==> src/rtl/fb_mult_sequencer.sv <==
// Trigger-driven sequencer producing store/bunch/delay strobes for the feedback
// multiplier, plus output-valid tracking across the multiplier pipeline.
module fb_mult_sequencer #(
  parameter int NUM_SMPLS_INTEG = 4,
  parameter int MULT_LATENCY    = 3
) (
  input  logic        clk,
  input  logic        rst,
  input  logic        arm,
  input  logic        abort,
  input  logic        trig,
  input  logic [7:0]  cfg_num_bunches,
  input  logic [7:0]  cfg_spacing,
  input  logic [15:0] cfg_start_delay,
  input  logic [15:0] cfg_delay_mask,
  output logic        store_strb,
  output logic        bunch_strb,
  output logic        delay_en,
  output logic [7:0]  bunch_idx,
  output logic        dsp_valid,
  output logic        busy,
  output logic        done,
  output logic        overrun
);

  localparam logic [1:0] S_IDLE  = 2'd0;
  localparam logic [1:0] S_ARMED = 2'd1;
  localparam logic [1:0] S_WAIT  = 2'd2;
  localparam logic [1:0] S_RUN   = 2'd3;
  localparam logic [7:0] MIN_SPACING = 8'(NUM_SMPLS_INTEG);

  // Bunches beyond 15 share the top mask bit.
  function automatic logic mask_bit(input logic [15:0] mask, input logic [7:0] idx);
    logic [3:0] sel;
    if (idx > 8'd15) begin
      sel = 4'd15;
    end else begin
      sel = idx[3:0];
    end
    return mask[sel];
  endfunction

  logic [1:0]  state_q, state_d;
  logic [7:0]  samp_q, samp_d;
  logic [7:0]  bidx_q, bidx_d;
  logic [15:0] dly_q, dly_d;
  logic [7:0]  num_q, num_d;
  logic [7:0]  spacing_q, spacing_d;
  logic [15:0] delay_q, delay_d;
  logic [15:0] mask_q, mask_d;
  logic [MULT_LATENCY:0] hist_q, hist_d;
  logic        store_q, store_d;
  logic        bunch_q, bunch_d;
  logic        den_q, den_d;
  logic        valid_q, valid_d;
  logic        busy_q, busy_d;
  logic        done_q, done_d;
  logic        overrun_q, overrun_d;
  logic        arm_ok;
  logic        run_d;

  // Next-state, shadow-config and registered-output computation.
  always_comb begin
    state_d   = state_q;
    samp_d    = samp_q;
    bidx_d    = bidx_q;
    dly_d     = dly_q;
    done_d    = 1'b0;
    arm_ok    = arm && !abort && (state_q == S_IDLE || state_q == S_ARMED);

    // Config is latched first so a same-cycle trigger sees the new values.
    if (arm_ok) begin
      num_d     = cfg_num_bunches;
      spacing_d = (cfg_spacing < MIN_SPACING) ? MIN_SPACING : cfg_spacing;
      delay_d   = cfg_start_delay;
      mask_d    = cfg_delay_mask;
    end else begin
      num_d     = num_q;
      spacing_d = spacing_q;
      delay_d   = delay_q;
      mask_d    = mask_q;
    end

    case (state_q)
      S_IDLE: begin
        if (arm_ok) begin
          state_d = S_ARMED;
        end else begin
          state_d = S_IDLE;
        end
      end
      S_ARMED: begin
        if (trig) begin
          samp_d = 8'd0;
          bidx_d = 8'd0;
          if (num_d == 8'd0) begin
            state_d = S_IDLE;
            done_d  = 1'b1;
          end else if (delay_d == 16'd0) begin
            state_d = S_RUN;
          end else begin
            state_d = S_WAIT;
            dly_d   = delay_d - 16'd1;
          end
        end else begin
          state_d = S_ARMED;
        end
      end
      S_WAIT: begin
        if (dly_q == 16'd0) begin
          state_d = S_RUN;
          samp_d  = 8'd0;
          bidx_d  = 8'd0;
        end else begin
          dly_d = dly_q - 16'd1;
        end
      end
      S_RUN: begin
        if (samp_q == spacing_q - 8'd1) begin
          samp_d = 8'd0;
          if (bidx_q == num_q - 8'd1) begin
            state_d = S_IDLE;
            bidx_d  = 8'd0;
            done_d  = 1'b1;
          end else begin
            bidx_d = bidx_q + 8'd1;
          end
        end else begin
          samp_d = samp_q + 8'd1;
        end
      end
      default: begin
        state_d = S_IDLE;
        samp_d  = 8'd0;
        bidx_d  = 8'd0;
      end
    endcase

    if (abort) begin
      overrun_d = overrun_q;
    end else if (trig && (state_q == S_WAIT || state_q == S_RUN)) begin
      overrun_d = 1'b1;
    end else if (arm) begin
      overrun_d = 1'b0;
    end else begin
      overrun_d = overrun_q;
    end

    if (abort) begin
      state_d = S_IDLE;
      samp_d  = 8'd0;
      bidx_d  = 8'd0;
      dly_d   = 16'd0;
      done_d  = 1'b0;
    end else begin
      dly_d = dly_d;
    end

    run_d   = (state_d == S_RUN);
    store_d = run_d;
    bunch_d = run_d && (samp_d == 8'd0);
    den_d   = run_d && mask_bit(mask_d, bidx_d);
    busy_d  = (state_d != S_IDLE);
    // Valid only after MULT_LATENCY+1 unbroken store cycles, so history clears on any gap.
    if (run_d) begin
      hist_d = {hist_q[MULT_LATENCY-1:0], 1'b1};
    end else begin
      hist_d = '0;
    end
    valid_d = &hist_d;
  end

  // State, counters, shadow config and output registers.
  always_ff @(posedge clk) begin
    if (rst) begin
      state_q   <= S_IDLE;
      samp_q    <= 8'd0;
      bidx_q    <= 8'd0;
      dly_q     <= 16'd0;
      num_q     <= 8'd0;
      spacing_q <= 8'd0;
      delay_q   <= 16'd0;
      mask_q    <= 16'd0;
      hist_q    <= '0;
      store_q   <= 1'b0;
      bunch_q   <= 1'b0;
      den_q     <= 1'b0;
      valid_q   <= 1'b0;
      busy_q    <= 1'b0;
      done_q    <= 1'b0;
      overrun_q <= 1'b0;
    end else begin
      state_q   <= state_d;
      samp_q    <= samp_d;
      bidx_q    <= bidx_d;
      dly_q     <= dly_d;
      num_q     <= num_d;
      spacing_q <= spacing_d;
      delay_q   <= delay_d;
      mask_q    <= mask_d;
      hist_q    <= hist_d;
      store_q   <= store_d;
      bunch_q   <= bunch_d;
      den_q     <= den_d;
      valid_q   <= valid_d;
      busy_q    <= busy_d;
      done_q    <= done_d;
      overrun_q <= overrun_d;
    end
  end

  assign store_strb = store_q;
  assign bunch_strb = bunch_q;
  assign delay_en   = den_q;
  assign bunch_idx  = bidx_q;
  assign dsp_valid  = valid_q;
  assign busy       = busy_q;
  assign done       = done_q;
  assign overrun    = overrun_q;

endmodule

==> config.mk <==
export PLATFORM = asap7
export DESIGN_NAME = fb_mult_sequencer
export DESIGN_NICKNAME = d
export VERILOG_FILES = /design/src/rtl/fb_mult_sequencer.sv
export SDC_FILE = /design/constraint.sdc
export NUM_CORES = 1
export LEC_CHECK = 0
export BUFFER_PORTS_ARGS = -buffer_cell BUFx2_ASAP7_75t_R
export CORE_UTILIZATION = 65
export CORNER = WC
export CTS_CLUSTER_SIZE = 24
export DETAILED_ROUTE_END_ITERATION = 8
export GPL_TIMING_DRIVEN = 0
export PLACE_DENSITY = 0.88
export SKIP_CTS_REPAIR_TIMING = 1
export SLEW_MARGIN = 20
export SYNTH_ARGS = -nofsm -noshare
export SYNTH_HDL_FRONTEND = slang
export SYNTH_SLANG_ARGS = --single-unit
export TNS_END_PERCENT = 30
==> constraint.sdc <==
# times in ps, capacitances in fF
create_clock -name clk -period 1112 [get_ports clk]
set_clock_uncertainty 10 [all_clocks]
set_input_delay 55.6 -clock clk [delete_from_list [all_inputs] [get_ports clk]]
set_output_delay 55.6 -clock clk [all_outputs]
set_load 5 [all_outputs]
# After elaboration in Yosys (flattened, before gate mapping)

Cells that the tools add are included.

Logic and storage cells: 96
Output and inout port bits: 15
Input port bits: 53
Register bits: 92

Reduce and logical (&&, ||, !) cells: 20
Equality and inequality tests: 10
Muxes and demuxes: 40
Magnitude comparators: 3
Bitwise logic cells: 1
$add $sub $neg: 6

Operators with widths:

| cell                                                          | count |
|---|---|
| 2-to-1 mux 16 bit                                             | 6 |
| 2-to-1 mux 8 bit                                              | 11 |
| one-hot mux 8 bit (3 select lines)                            | 2 |
| zero test 16 bit                                              | 2 |
| one-hot mux 16 bit (2 select lines)                           | 1 |
| subtractor 16 x 1 -> 16 bit, second input constant            | 2 |
| adder 8 x 1 -> 8 bit, second input constant                   | 2 |
| equality test 8 bit                                           | 2 |
| zero test 8 bit                                               | 2 |
| subtractor 8 x 1 -> 8 bit, second input constant              | 2 |
| 2-to-1 mux 2 bit                                              | 6 |
| 2-to-1 mux 1 bit                                              | 9 |
| greater-than comparator 8 x 4 -> 1 bit, second input constant | 1 |
| less-than comparator 8 x 3 -> 1 bit, second input constant    | 1 |
| 2-to-1 mux 4 bit                                              | 2 |
| != test 2 bit, second input constant                          | 4 |
| one-hot mux 2 bit (4 select lines)                            | 1 |
| equality test 2 bit, second input constant                    | 3 |
| nonzero test 2 bit                                            | 3 |
| logical AND 1 bit                                             | 5 |
| less-than comparator 4 x 5 -> 1 bit, second input constant    | 1 |
| AND reduction 5 bit                                           | 1 |
| binary-select mux 1 bit (select 4 bit)                        | 1 |
| AND reduction 4 bit                                           | 1 |
| 8 further kinds                                               | 9 |

# Depth between registers and ports, before layout

Gate-level depths: netlist (run 1).

Depth after elaboration: 13
Gate-level depth with buffers: 16

# Worst setup path after synthesis (run 1)

OpenSTA, ideal clock, no wires.

Path type: reg2reg
Start point: register bidx_q[0] (netlist: bunch_idx[0])
End point: register den_q (netlist: delay_en)
Data arrival time: 692.3 ps
Stages on the path, launching flop included: 13
Setup slack: 381.4 ps
Period minus slack after synthesis: 730.6 ps
Path buffers: 1
Data required time: 1,073.7 ps
Path through: DFFHQNx1 > INVx1 > AND5x1 > OA33x2 > AND5x1 > AO21x1 > BUFx2 > OA211x2 > OR2x2 > AND5x1 > AO221x1 > OA21x2 > AO22x2

Word-level cells in the longest chain between the ends: 10
Elaborated cells between the ends (all ways): 18
Classes of those cells: 1 x add/sub; 1 x order compare; 2 x eq/ne; 13 x mux; 1 x reduce/logical

RTL lines:

| item                                                               | RTL line | RTL |
|---|---|---|
| start: declaration                                                 | 45       | `logic [7:0] bidx_q, bidx_d;` |
| start signal: assignment                                           | 195      | `bidx_q <= bidx_d;` |
| adder 8 x 1 -> 8 bit / equality test 8 bit (equally long branches) | 126, 121 |  |
| 2-to-1 mux 8 bit                                                   | 121      | `if (bidx_q == num_q - 8'd1) begin` |
| 2-to-1 mux 8 bit                                                   | 119      | `if (samp_q == spacing_q - 8'd1) begin` |
| one-hot mux 8 bit (3 select lines)                                 | 84       | `case (state_q)` |
| 2-to-1 mux 8 bit                                                   | 149      | `if (abort) begin` |
| greater-than comparator 8 x 4 -> 1 bit                             | 35       | `if (idx > 8'd15) begin` |
| 2-to-1 mux 4 bit                                                   | 35       |  |
| binary-select mux 1 bit (select 4 bit)                             | 40       | `return mask[sel];` |
| 2-to-1 mux 1 bit (implied by the code)                             | 40       |  |
| logical AND 1 bit *                                                | 162      | `den_d = run_d && mask_bit(mask_d, bidx_d);` |
| end signal: assignment                                             | 204      | `den_q <= den_d;` |
| end: declaration                                                   | 54       | `logic den_q, den_d;` |

Every way passes the cells marked *; elsewhere a longest branch is shown, timed or not. The select of a mux whose other input is x is not followed.
A chain may end at the register's enable or synchronous reset.

# Worst setup path in the final report (run 1)

Start point: register state_q[1]
End point: register dly_q[12]

Word-level cells in the longest chain between the ends: 9
Elaborated cells between the ends (all ways): 20
Classes of those cells: 1 x add/sub; 6 x eq/ne; 6 x mux; 7 x reduce/logical

RTL lines:

| item                                                                   | RTL line | RTL |
|---|---|---|
| start: declaration                                                     | 43       | `logic [1:0] state_q, state_d;` |
| start signal: assignment                                               | 193      | `state_q <= state_d;` |
| equality test 2 x 1 -> 1 bit / zero test 2 bit (equally long branches) | 69, 84   |  |
| logical OR 1 bit                                                       | 69       | `arm_ok = arm && !abort && (state_q == S_IDLE \|\| state_q == S_ARMED);` |
| logical AND 1 bit                                                      | 69       |  |
| 2-to-1 mux 16 bit                                                      | 72       | `if (arm_ok) begin` |
| subtractor 16 x 1 -> 16 bit                                            | 103      | `dly_d = delay_d - 16'd1;` |
| 2-to-1 mux 16 bit                                                      | 99       | `end else if (delay_d == 16'd0) begin` |
| 2-to-1 mux 16 bit                                                      | 96       | `if (num_d == 8'd0) begin` |
| 2-to-1 mux 16 bit                                                      | 93       | `if (trig) begin` |
| one-hot mux 16 bit (2 select lines)                                    | 84       |  |
| end signal: assignment                                                 | 196      | `dly_q <= dly_d;` |
| end: declaration                                                       | 46       | `logic [15:0] dly_q, dly_d;` |

Several ways; a longest one is shown, not always the timed one. The select of a mux whose other input is x is not followed.

==> results of run 1 <==
-- logic make-up (layout without fill, tap and decap cells) --
group / count (synthesis) / in the layout
flops: 91 / 91
simple gates: 287 / 287
buf+inv: 136 / 228
xor+xnor: 30 / 30
compound gates: 183 / 183
-- layout make-up --
type	count	share of cell area, %
multi-input cells	500	53.4
flip-flops and latches	91	27.4
inverters	62	2.82
clock buffers	12	1.69
well taps	84	2.53
clock inverters	4	0.679
plain buffers	74	5.71
repair buffers	76	5.73
-- worst max-delay path: cells and delay by family, from the launching register on --
kind            cells  cell delay [ps]
flops               1               81
buf+inv             6              317
simple gates        6              181
compound gates      4              144
-- layout by cell type (no fill, tap or decap), types with 2 or more instances in the layout --
cell and n:
NAND3x1_ASAP7_75t_R 2, DFFHQNx1_ASAP7_75t_R 91, AND2x2_ASAP7_75t_R 29, XOR2x2_ASAP7_75t_R 8, AOI21x1_ASAP7_75t_R 15, XNOR2x2_ASAP7_75t_R 22
BUFx4_ASAP7_75t_R 9, OA211x2_ASAP7_75t_R 41, AO21x1_ASAP7_75t_R 67, AND3x1_ASAP7_75t_R 44, AOI211x1_ASAP7_75t_R 7, INVx6_ASAP7_75t_R 2
OR2x2_ASAP7_75t_R 23, AO32x1_ASAP7_75t_R 5, OR4x1_ASAP7_75t_R 12, AND4x1_ASAP7_75t_R 20, OR5x1_ASAP7_75t_R 3, AO31x2_ASAP7_75t_R 3
AND5x1_ASAP7_75t_R 16, OA21x2_ASAP7_75t_R 29, BUFx3_ASAP7_75t_R 4, NOR3x1_ASAP7_75t_R 3, OAI21x1_ASAP7_75t_R 7, NAND2x1_ASAP7_75t_R 52
OR3x1_ASAP7_75t_R 23, AO221x1_ASAP7_75t_R 4, NOR2x1_ASAP7_75t_R 59, BUFx2_ASAP7_75t_R 146, INVx1_ASAP7_75t_R 61
-- path summary, 6_finish.rpt --
check,start,to,slack [ps]
min reg2reg,hist_q[1],hist_q[2],70
max reg2reg,state_q[1],dly_q[12],352
max,state_q[1],dly_q[12],352
min,cfg_delay_mask[12],mask_q[12],4
-- power by group through the flow --
| stage | sequential (mW) | combinational, mW | clock [mW] |
|---|---|---|---|
| 6_report | 0.0813 | 0.0391 | 0.0528 |
| 5_1_grt | 0.0815 | 0.0405 | 0.0555 |
| 4_1_cts | 0.0814 | 0.0382 | 0.0528 |
| 3_5_place_dp | 0.0846 | 0.0380 | 0 |
| 3_3_place_gp | 0.0845 | 0.0373 | 0 |
| 2_1_floorplan | 0.0843 | 0.0318 | 0 |
-- cell usage after synthesis, types with 4 or more instances --
| library cell | count |
|---|---|
| INVx1_ASAP7_75t_R | 61 |
| AND4x1_ASAP7_75t_R | 20 |
| OA211x2_ASAP7_75t_R | 41 |
| AOI21x1_ASAP7_75t_R | 15 |
| AOI211x1_ASAP7_75t_R | 7 |
| NAND2x1_ASAP7_75t_R | 52 |
| OR2x2_ASAP7_75t_R | 23 |
| OA21x2_ASAP7_75t_R | 29 |
| XOR2x2_ASAP7_75t_R | 8 |
| DFFHQNx1_ASAP7_75t_R | 91 |
| BUFx2_ASAP7_75t_R | 69 |
| AO21x1_ASAP7_75t_R | 67 |
| BUFx3_ASAP7_75t_R | 4 |
| NOR2x1_ASAP7_75t_R | 59 |
| AO221x1_ASAP7_75t_R | 4 |
| OAI21x1_ASAP7_75t_R | 7 |
| AND3x1_ASAP7_75t_R | 44 |
| AO32x1_ASAP7_75t_R | 5 |
| OR4x1_ASAP7_75t_R | 12 |
| AND5x1_ASAP7_75t_R | 16 |
| OR3x1_ASAP7_75t_R | 23 |
| AND2x2_ASAP7_75t_R | 29 |
| XNOR2x2_ASAP7_75t_R | 22 |
-- routing by layer --
layer	vias up	wire length (µm)	GRT usage, %
M7	-	0	0
M6	0	0	0
M5	0	51	3.88
M4	52	174	2.74
M3	468	981	27.7
M2	3682	644	26.2
M1	2678	-	-
-- registers in the layout, summed over array words and instances, names as in the netlist --
signal / flops
state_q: 2
spacing_q: 8
bunch_strb: 1
num_q: 8
busy: 1
delay_q: 16
samp_q: 8
hist_q: 3
dsp_valid: 1
delay_en: 1
bunch_idx: 8
dly_q: 16
done: 1
overrun: 1
mask_q: 16
==> flow_results.xml, run 1 <==
<?xml version="1.0" encoding="UTF-8"?>
<metrics>
  <group name="run_status">
    <metric name="status" unit="">completed</metric>
  </group>
  <group name="pwr">
    <metric name="swShare" unit="%">28.0</metric>
    <metric name="power.net_switching" unit="µW">48.4</metric>
    <metric name="internal-power" unit="µW">124</metric>
    <metric name="total_power" unit="µW">173</metric>
    <metric name="p_leak" unit="nW">1270</metric>
    <metric name="power.ir.vdd_worst" unit="mV">0.877</metric>
    <metric name="power.combinational.fraction" unit="%">22.6</metric>
    <metric name="sequentialPowerShare" unit="%">46.9</metric>
    <metric name="power_density" unit="nW/µm²">1790</metric>
    <metric name="clock_power_share" unit="%">30.5</metric>
  </group>
  <group name="timing">
    <metric name="max_slew.worst_pin.slew" unit="ps">111</metric>
    <metric name="maxSlewViolCount" unit="">0</metric>
    <metric name="report.final.hold_viol_count" unit="">0</metric>
    <metric name="number_of_setup_violations_in_the_final_report" unit="">0</metric>
    <metric name="fmaxAchievable" unit="MHz">1320</metric>
    <metric name="max-slew-margin-rel" unit="%">65.2</metric>
    <metric name="rsz0062_at_grt" unit="">false</metric>
    <metric name="period_share" unit="%">68.3</metric>
    <metric name="final.hold.worst_slack" unit="ps">4.08</metric>
    <metric name="setup-tns-final" unit="ps">0</metric>
    <metric name="finalCriticalPeriod" unit="ps">760</metric>
    <metric name="fin_ws" unit="ps">352</metric>
  </group>
  <group name="detailed_routing">
    <metric name="drtPass1Iterations" unit="">4</metric>
    <metric name="dr.first_iter.drc_count" unit="">120</metric>
    <metric name="drc_violations_left" unit="">0</metric>
    <metric name="detail_route.wl_per_cell" unit="µm">2.05</metric>
    <metric name="routed_via_density" unit="">7.62</metric>
    <metric name="finalWirelength" unit="µm">1850</metric>
    <metric name="ant_nets" unit="">0</metric>
    <metric name="vias" unit="">6880</metric>
  </group>
  <group name="synth">
    <metric name="synth-simple-area-share" unit="%">30.9</metric>
    <metric name="synth_compound_area_share" unit="%">23.3</metric>
    <metric name="yosys_register_bits" unit="">91</metric>
    <metric name="synthDistinctLibCells" unit="">35</metric>
    <metric name="yosysSeqAreaShare" unit="%">30.7</metric>
    <metric name="synthFlopType" unit="">DFFHQNx1_ASAP7_75t_R</metric>
    <metric name="syn-cell-area" unit="µm²">86.4</metric>
    <metric name="synth_area_per_cell" unit="µm²">0.119</metric>
    <metric name="yosysWarningCount" unit="">1</metric>
    <metric name="synthesis.instances" unit="">727</metric>
    <metric name="yosys.area_share.xor_xnor" unit="%">5.57</metric>
    <metric name="postSynthNetCount" unit="">780</metric>
    <metric name="synth-adder-area-share" unit="%">0</metric>
    <metric name="async_reset_ff_share" unit="%">0</metric>
    <metric name="netlist.top_cell.by_area" unit="">DFFHQNx1_ASAP7_75t_R</metric>
    <metric name="dominant_combinational_cell_family_by_area_after_synthesis" unit="">simple AND/OR/NAND/NOR gates</metric>
    <metric name="netlist_top_cells_area" unit="">DFFHQNx1_ASAP7_75t_R 31%, AO21x1_ASAP7_75t_R 6.8%, NOR2x1_ASAP7_75t_R 6.0%, BUFx2_ASAP7_75t_R 5.8%, OA211x2_ASAP7_75t_R 5.5%</metric>
    <metric name="synthDominantCellAreaShare" unit="%">30.7</metric>
  </group>
  <group name="critical_path">
    <metric name="worstSetupEndpointType" unit="">flop</metric>
    <metric name="worst_setup_path_start_kind" unit="">flop</metric>
    <metric name="timing.critical_path.slowest_cell_delay" unit="ps">81</metric>
    <metric name="timing.reg2reg.worst_path_depth" unit="">16</metric>
    <metric name="data_arrival_time_at_the_worst_slack_endpoint" unit="ps">825</metric>
    <metric name="worst-setup-path-type" unit="">flop to flop</metric>
    <metric name="required" unit="ps">1178</metric>
    <metric name="crit_path_frequent_cell" unit="">BUFx2_ASAP7_75t_R</metric>
    <metric name="timing.critical_path.fanout_max" unit="">10</metric>
    <metric name="worst_path_max_delay_cell" unit="">DFFHQNx1_ASAP7_75t_R</metric>
    <metric name="path_cells" unit="">BUFx2 &gt; INVx1 &gt; OR3x1 &gt; BUFx2 &gt; BUFx2 &gt; BUFx2 &gt; NOR2x1 &gt; OR3x1 &gt; NOR3x1 &gt; AO21x1 &gt; NAND2x1 &gt; BUFx2 &gt; AOI21x1 &gt; OA21x2 &gt; OA21x2 &gt; NOR2x1</metric>
  </group>
  <group name="die">
    <metric name="floorplan.die.height" unit="µm">13.5</metric>
    <metric name="core-area" unit="µm²">130</metric>
    <metric name="initial_utilization" unit="%">66.3</metric>
    <metric name="floorplan.io_pins" unit="">68</metric>
    <metric name="chipWidth" unit="µm">13.5</metric>
    <metric name="fp.dieArea" unit="µm²">183</metric>
    <metric name="num_rows" unit="">42</metric>
  </group>
  <group name="finish">
    <metric name="layout-area-overhead-vs-synth" unit="%">11.9</metric>
    <metric name="fill_cells" unit="">636</metric>
    <metric name="finish.instance_area" unit="µm²">96.7</metric>
    <metric name="final_core_utilization" unit="%">74.1</metric>
    <metric name="final_cells" unit="">903</metric>
    <metric name="multi_input_area" unit="µm²">51.6</metric>
    <metric name="n_antenna_cell" unit="">0</metric>
    <metric name="seqCellArea" unit="µm²">26.5</metric>
    <metric name="nets" unit="">867</metric>
    <metric name="drive_above_1_share" unit="%">39.9</metric>
  </group>
  <group name="global_routing">
    <metric name="grt.overflow.total" unit="">0</metric>
    <metric name="maximum_number_of_pins_on_one_net_before_global_route_repair" unit="">17</metric>
    <metric name="first_global_vias" unit="">6454</metric>
    <metric name="track_usage" unit="%">12.5</metric>
    <metric name="grt_first_pass_wirelength" unit="µm">2910</metric>
  </group>
  <group name="clocking">
    <metric name="root_buffer" unit="">BUFx4_ASAP7_75t_R</metric>
    <metric name="clkTransAtPathRegs" unit="ps">45</metric>
    <metric name="cts_sinks" unit="">91</metric>
    <metric name="buffer_depth_of_the_longest_clock_path" unit="">2</metric>
    <metric name="clock_latency" unit="ps">98</metric>
    <metric name="tritoncts" unit="">built</metric>
    <metric name="cts-buffers-inserted" unit="">9</metric>
    <metric name="cts_htree_levels" unit="">3</metric>
  </group>
  <group name="placement">
    <metric name="worst_case_setup_slack_after_placement" unit="ps">362</metric>
    <metric name="dp.final_hpwl" unit="µm">1430</metric>
    <metric name="dp_cells" unit="">876</metric>
    <metric name="port-buffer-count" unit="">65</metric>
    <metric name="postPlaceCellArea" unit="µm²">93.6</metric>
    <metric name="gpl.final_weighted_congestion" unit="">0.556</metric>
  </group>
  <group name="worst_hold_path">
    <metric name="hold_path_class" unit="">input pin to flop</metric>
    <metric name="hold_path_depth" unit="">4</metric>
  </group>
  <group name="run">
    <metric name="maxCapViolCount" unit="">0</metric>
  </group>
</metrics>
No activity file was read; power rests on OpenSTA's default activity.
==> inputs of run 2 (changes only) <==
ABC_AREA = 1   (was not set)
CORE_UTILIZATION = 60   (was 65)
PLACE_DENSITY = 0.83   (was 0.88)
clock period = 710 ps   (was 1112 ps; I/O delays follow)
==> run 2 against run 1 <==
The flow now finishes with violations (negative setup slack). Final area is 8.6% higher. Global-route usage is 2.2 points lower. Critical path type unchanged. Die area is 6.6% higher. Largest power group unchanged.
==> flow_results.xml, run 2 <==
<?xml version="1.0" encoding="UTF-8"?>
<metrics>
  <group name="timing">
    <metric name="fmaxAchievable" unit="MHz">1380</metric>
    <metric name="fin_ws" unit="ps">-17.2</metric>
    <metric name="report.final.hold_viol_count" unit="">0</metric>
    <metric name="finalCriticalPeriod" unit="ps">727</metric>
    <metric name="max-slew-margin-rel" unit="%">56.2</metric>
    <metric name="final.hold.worst_slack" unit="ps">5.88</metric>
    <metric name="rsz0062_at_grt" unit="">true</metric>
    <metric name="maxSlewViolCount" unit="">0</metric>
    <metric name="max_slew.worst_pin.slew" unit="ps">140</metric>
    <metric name="period_share" unit="%">102</metric>
    <metric name="number_of_setup_violations_in_the_final_report" unit="">4</metric>
  </group>
  <group name="die">
    <metric name="chipWidth" unit="µm">14.0</metric>
    <metric name="core-area" unit="µm²">142</metric>
    <metric name="floorplan.die.height" unit="µm">14.0</metric>
    <metric name="initial_utilization" unit="%">60.6</metric>
    <metric name="fp.dieArea" unit="µm²">195</metric>
    <metric name="floorplan.io_pins" unit="">68</metric>
    <metric name="num_rows" unit="">44</metric>
  </group>
  <group name="finish">
    <metric name="highest_count_cells_in_the_layout_ignoring_fill_and_taps" unit="">194 x BUFx2_ASAP7_75t_R, 119 x NOR2x1_ASAP7_75t_R, 91 x DFFHQNx1_ASAP7_75t_R</metric>
    <metric name="drive_above_1_share" unit="%">38.6</metric>
    <metric name="final_cells" unit="">1001</metric>
    <metric name="n_antenna_cell" unit="">0</metric>
    <metric name="layout.cells.most_common" unit="">BUFx2_ASAP7_75t_R</metric>
    <metric name="fill_cells" unit="">686</metric>
    <metric name="layout-area-overhead-vs-synth" unit="%">22.2</metric>
    <metric name="final_core_utilization" unit="%">74.1</metric>
    <metric name="layout_top_registers" unit="">delay_q (16), dly_q (16), mask_q (16)</metric>
    <metric name="nets" unit="">961</metric>
  </group>
  <group name="global_routing">
    <metric name="grt_first_pass_wirelength" unit="µm">2630</metric>
    <metric name="maximum_number_of_pins_on_one_net_before_global_route_repair" unit="">15</metric>
    <metric name="first_global_vias" unit="">5857</metric>
    <metric name="grt.overflow.total" unit="">0</metric>
    <metric name="track_usage" unit="%">10.4</metric>
  </group>
  <group name="worst_hold_path">
    <metric name="hp-start" unit="">rst</metric>
    <metric name="hold_path_depth" unit="">4</metric>
    <metric name="hold_path_class" unit="">input pin to flop</metric>
    <metric name="hold_path_end" unit="">spacing_q[5]</metric>
  </group>
  <group name="synth">
    <metric name="synthDominantCellAreaShare" unit="%">30.9</metric>
    <metric name="yosysWarningCount" unit="">1</metric>
    <metric name="synthFlopType" unit="">DFFHQNx1_ASAP7_75t_R</metric>
    <metric name="yosysSeqAreaShare" unit="%">30.9</metric>
    <metric name="netlist.top_cell.by_area" unit="">DFFHQNx1_ASAP7_75t_R</metric>
    <metric name="synth_area_per_cell" unit="µm²">0.120</metric>
    <metric name="most_instantiated_cells_after_synthesis" unit="">121 x NOR2x1_ASAP7_75t_R, 91 x DFFHQNx1_ASAP7_75t_R, 80 x AO21x1_ASAP7_75t_R, 80 x INVx1_ASAP7_75t_R, 54 x NAND2x1_ASAP7_75t_R</metric>
    <metric name="synthDistinctLibCells" unit="">39</metric>
    <metric name="synthMostInstantiatedCell" unit="">NOR2x1_ASAP7_75t_R</metric>
    <metric name="synthesis.instances" unit="">719</metric>
    <metric name="netlist_top_cells_area" unit="">DFFHQNx1_ASAP7_75t_R 31%, NOR2x1_ASAP7_75t_R 12%, AO21x1_ASAP7_75t_R 8.1%, AOI21x1_ASAP7_75t_R 6.9%, XOR2x2_ASAP7_75t_R 6.2%</metric>
    <metric name="yosys_register_bits" unit="">91</metric>
    <metric name="syn-cell-area" unit="µm²">85.9</metric>
    <metric name="async_reset_ff_share" unit="%">0</metric>
    <metric name="postSynthNetCount" unit="">772</metric>
  </group>
  <group name="critical_path">
    <metric name="regToRegSetupSlack" unit="ps">-17</metric>
    <metric name="worst-setup-path-type" unit="">flop to flop</metric>
    <metric name="data_arrival_time_at_the_worst_slack_endpoint" unit="ps">791</metric>
    <metric name="required" unit="ps">774</metric>
    <metric name="worst_setup_path_start_kind" unit="">flop</metric>
    <metric name="timing.critical_path.fanout_max" unit="">6</metric>
    <metric name="worstReg2RegStart" unit="">state_q[1]</metric>
    <metric name="rr_endpoint" unit="">dly_q[14]</metric>
    <metric name="worstSetupEndpointType" unit="">flop</metric>
    <metric name="timing.reg2reg.worst_path_depth" unit="">20</metric>
  </group>
  <group name="detailed_routing">
    <metric name="vias" unit="">6733</metric>
    <metric name="drtPass1Iterations" unit="">4</metric>
    <metric name="dr_wl_m4" unit="µm">157</metric>
    <metric name="drc_violations_left" unit="">0</metric>
    <metric name="finalWirelength" unit="µm">1750</metric>
    <metric name="detail_route.wl_per_cell" unit="µm">1.75</metric>
    <metric name="amount_of_wire_on_m3_after_detailed_routing" unit="µm">897</metric>
    <metric name="routed_via_density" unit="">6.73</metric>
    <metric name="wirelength_m2" unit="µm">640</metric>
    <metric name="ant_nets" unit="">0</metric>
    <metric name="dr.first_iter.drc_count" unit="">115</metric>
  </group>
  <group name="placement">
    <metric name="dp.final_hpwl" unit="µm">1280</metric>
    <metric name="gpl.final_weighted_congestion" unit="">0.571</metric>
    <metric name="worst_case_setup_slack_after_placement" unit="ps">-73.0</metric>
    <metric name="dp_cells" unit="">873</metric>
    <metric name="port-buffer-count" unit="">66</metric>
  </group>
  <group name="clocking">
    <metric name="root_buffer" unit="">BUFx4_ASAP7_75t_R</metric>
    <metric name="cts-buffers-inserted" unit="">9</metric>
    <metric name="cts_sinks" unit="">91</metric>
    <metric name="buffer_depth_of_the_longest_clock_path" unit="">2</metric>
    <metric name="clkTransAtPathRegs" unit="ps">44</metric>
    <metric name="cts_htree_levels" unit="">3</metric>
    <metric name="tritoncts" unit="">built</metric>
    <metric name="clock_latency" unit="ps">98</metric>
  </group>
  <group name="pwr">
    <metric name="p_leak" unit="nW">1380</metric>
    <metric name="power_density" unit="nW/µm²">2720</metric>
    <metric name="power.ir.vdd_worst" unit="mV">1.10</metric>
  </group>
  <group name="run_status">
    <metric name="violations" unit="">negative setup slack</metric>
    <metric name="status" unit="">finished, violations left</metric>
  </group>
  <group name="run">
    <metric name="maxCapViolCount" unit="">0</metric>
  </group>
</metrics>
==> run 2: cell count changes after synthesis, sizes merged, moves of 21 or more <==
cell and delta:
NOR2 +65, BUF -37, AOI21 +36, OA211 -36, OAI21 +27, XOR2 +25
INV +24, AND3 -22, OR2 -21
==> run 2: area by class of cell <==
cell class / instances / area [µm²] / area share, %
flip-flops and latches: 91 / 26.5 / 25.3
repair buffers: 176 / 13.3 / 12.6
plain buffers: 37 / 3.12 / 2.97
clock buffers: 15 / 2.16 / 2.06
inverters: 86 / 3.95 / 3.76
multi-input cells: 507 / 53.3 / 50.8
clock inverters: 1 / 0.0729 / 0.0694
well taps: 88 / 2.57 / 2.44
==> run 2: per-stage QoR <==
step                total power [mW]  setup TNS [ps]  instance area [µm²]
floorplan                      0.184               0                 85.9
global placement               0.193            -232                 93.3
detailed placement             0.194            -312                 93.3
CTS                            0.276            -422                 95.6
global route                   0.293            -148                  105
finish                         0.286           -65.3                  105
==> run 2: how the worst max path moves through the flow <==
| stage | cells after the start | startpoint | endpoint |
|---|---|---|---|
| final | 20 | state_q[1] | dly_q[14] |
| after global routing | 20 | state_q[1] | dly_q[15] |
| after CTS | 15 | spacing_q[0] | delay_en |
| after detailed placement | 15 | spacing_q[0] | delay_en |
| after global placement | 15 | spacing_q[0] | delay_en |
| after floorplan | 16 | spacing_q[0] | delay_en |
==> run 2: logic make-up after synthesis <==
group	synth area share (%)
flip-flops	30.9
buffers and inverters	8.02
AND/OR/NAND/NOR	30.0
AO/OA/AOI/OAI	24.2
XOR/XNOR	6.90
==> run 2: worst max-delay path, cell delays in order, from the launching register on <==
cell,delay [ps]
DFFHQNx1_ASAP7_75t_R,100
INVx2_ASAP7_75t_R,25
NOR2x2_ASAP7_75t_R,34
INVx2_ASAP7_75t_R,27
BUFx6f_ASAP7_75t_R,33
AO21x2_ASAP7_75t_R,42
AO21x2_ASAP7_75t_R,48
NAND2x2_ASAP7_75t_R,24
NOR2x2_ASAP7_75t_R,24
NAND2x2_ASAP7_75t_R,24
NOR2x1_ASAP7_75t_R,22
NAND2x1_ASAP7_75t_R,33
NOR2x1_ASAP7_75t_R,31
NAND2x1_ASAP7_75t_R,34
NOR2x1_ASAP7_75t_R,31
NAND2x1_ASAP7_75t_R,31
NOR2x1_ASAP7_75t_R,28
AND2x4_ASAP7_75t_R,38
NAND2x2_ASAP7_75t_R,20
AOI21x1_ASAP7_75t_R,19
AOI21x1_ASAP7_75t_R,20
==> run 2: where the power goes <==
group          switching (mW)  internal (mW)
logic                  0.0372         0.0344
clock network          0.0400         0.0462
registers             0.00250          0.124
==> run 2: metal layers <==
layer	part of all wire (%)	up-vias	GRT usage, %
M3	51	383	20.6
M2	37	3577	23.4
M7	0	-	0
M1	-	2705	-
M4	9.0	68	2.51
M6	0	0	0
M5	3.3	0	3.90
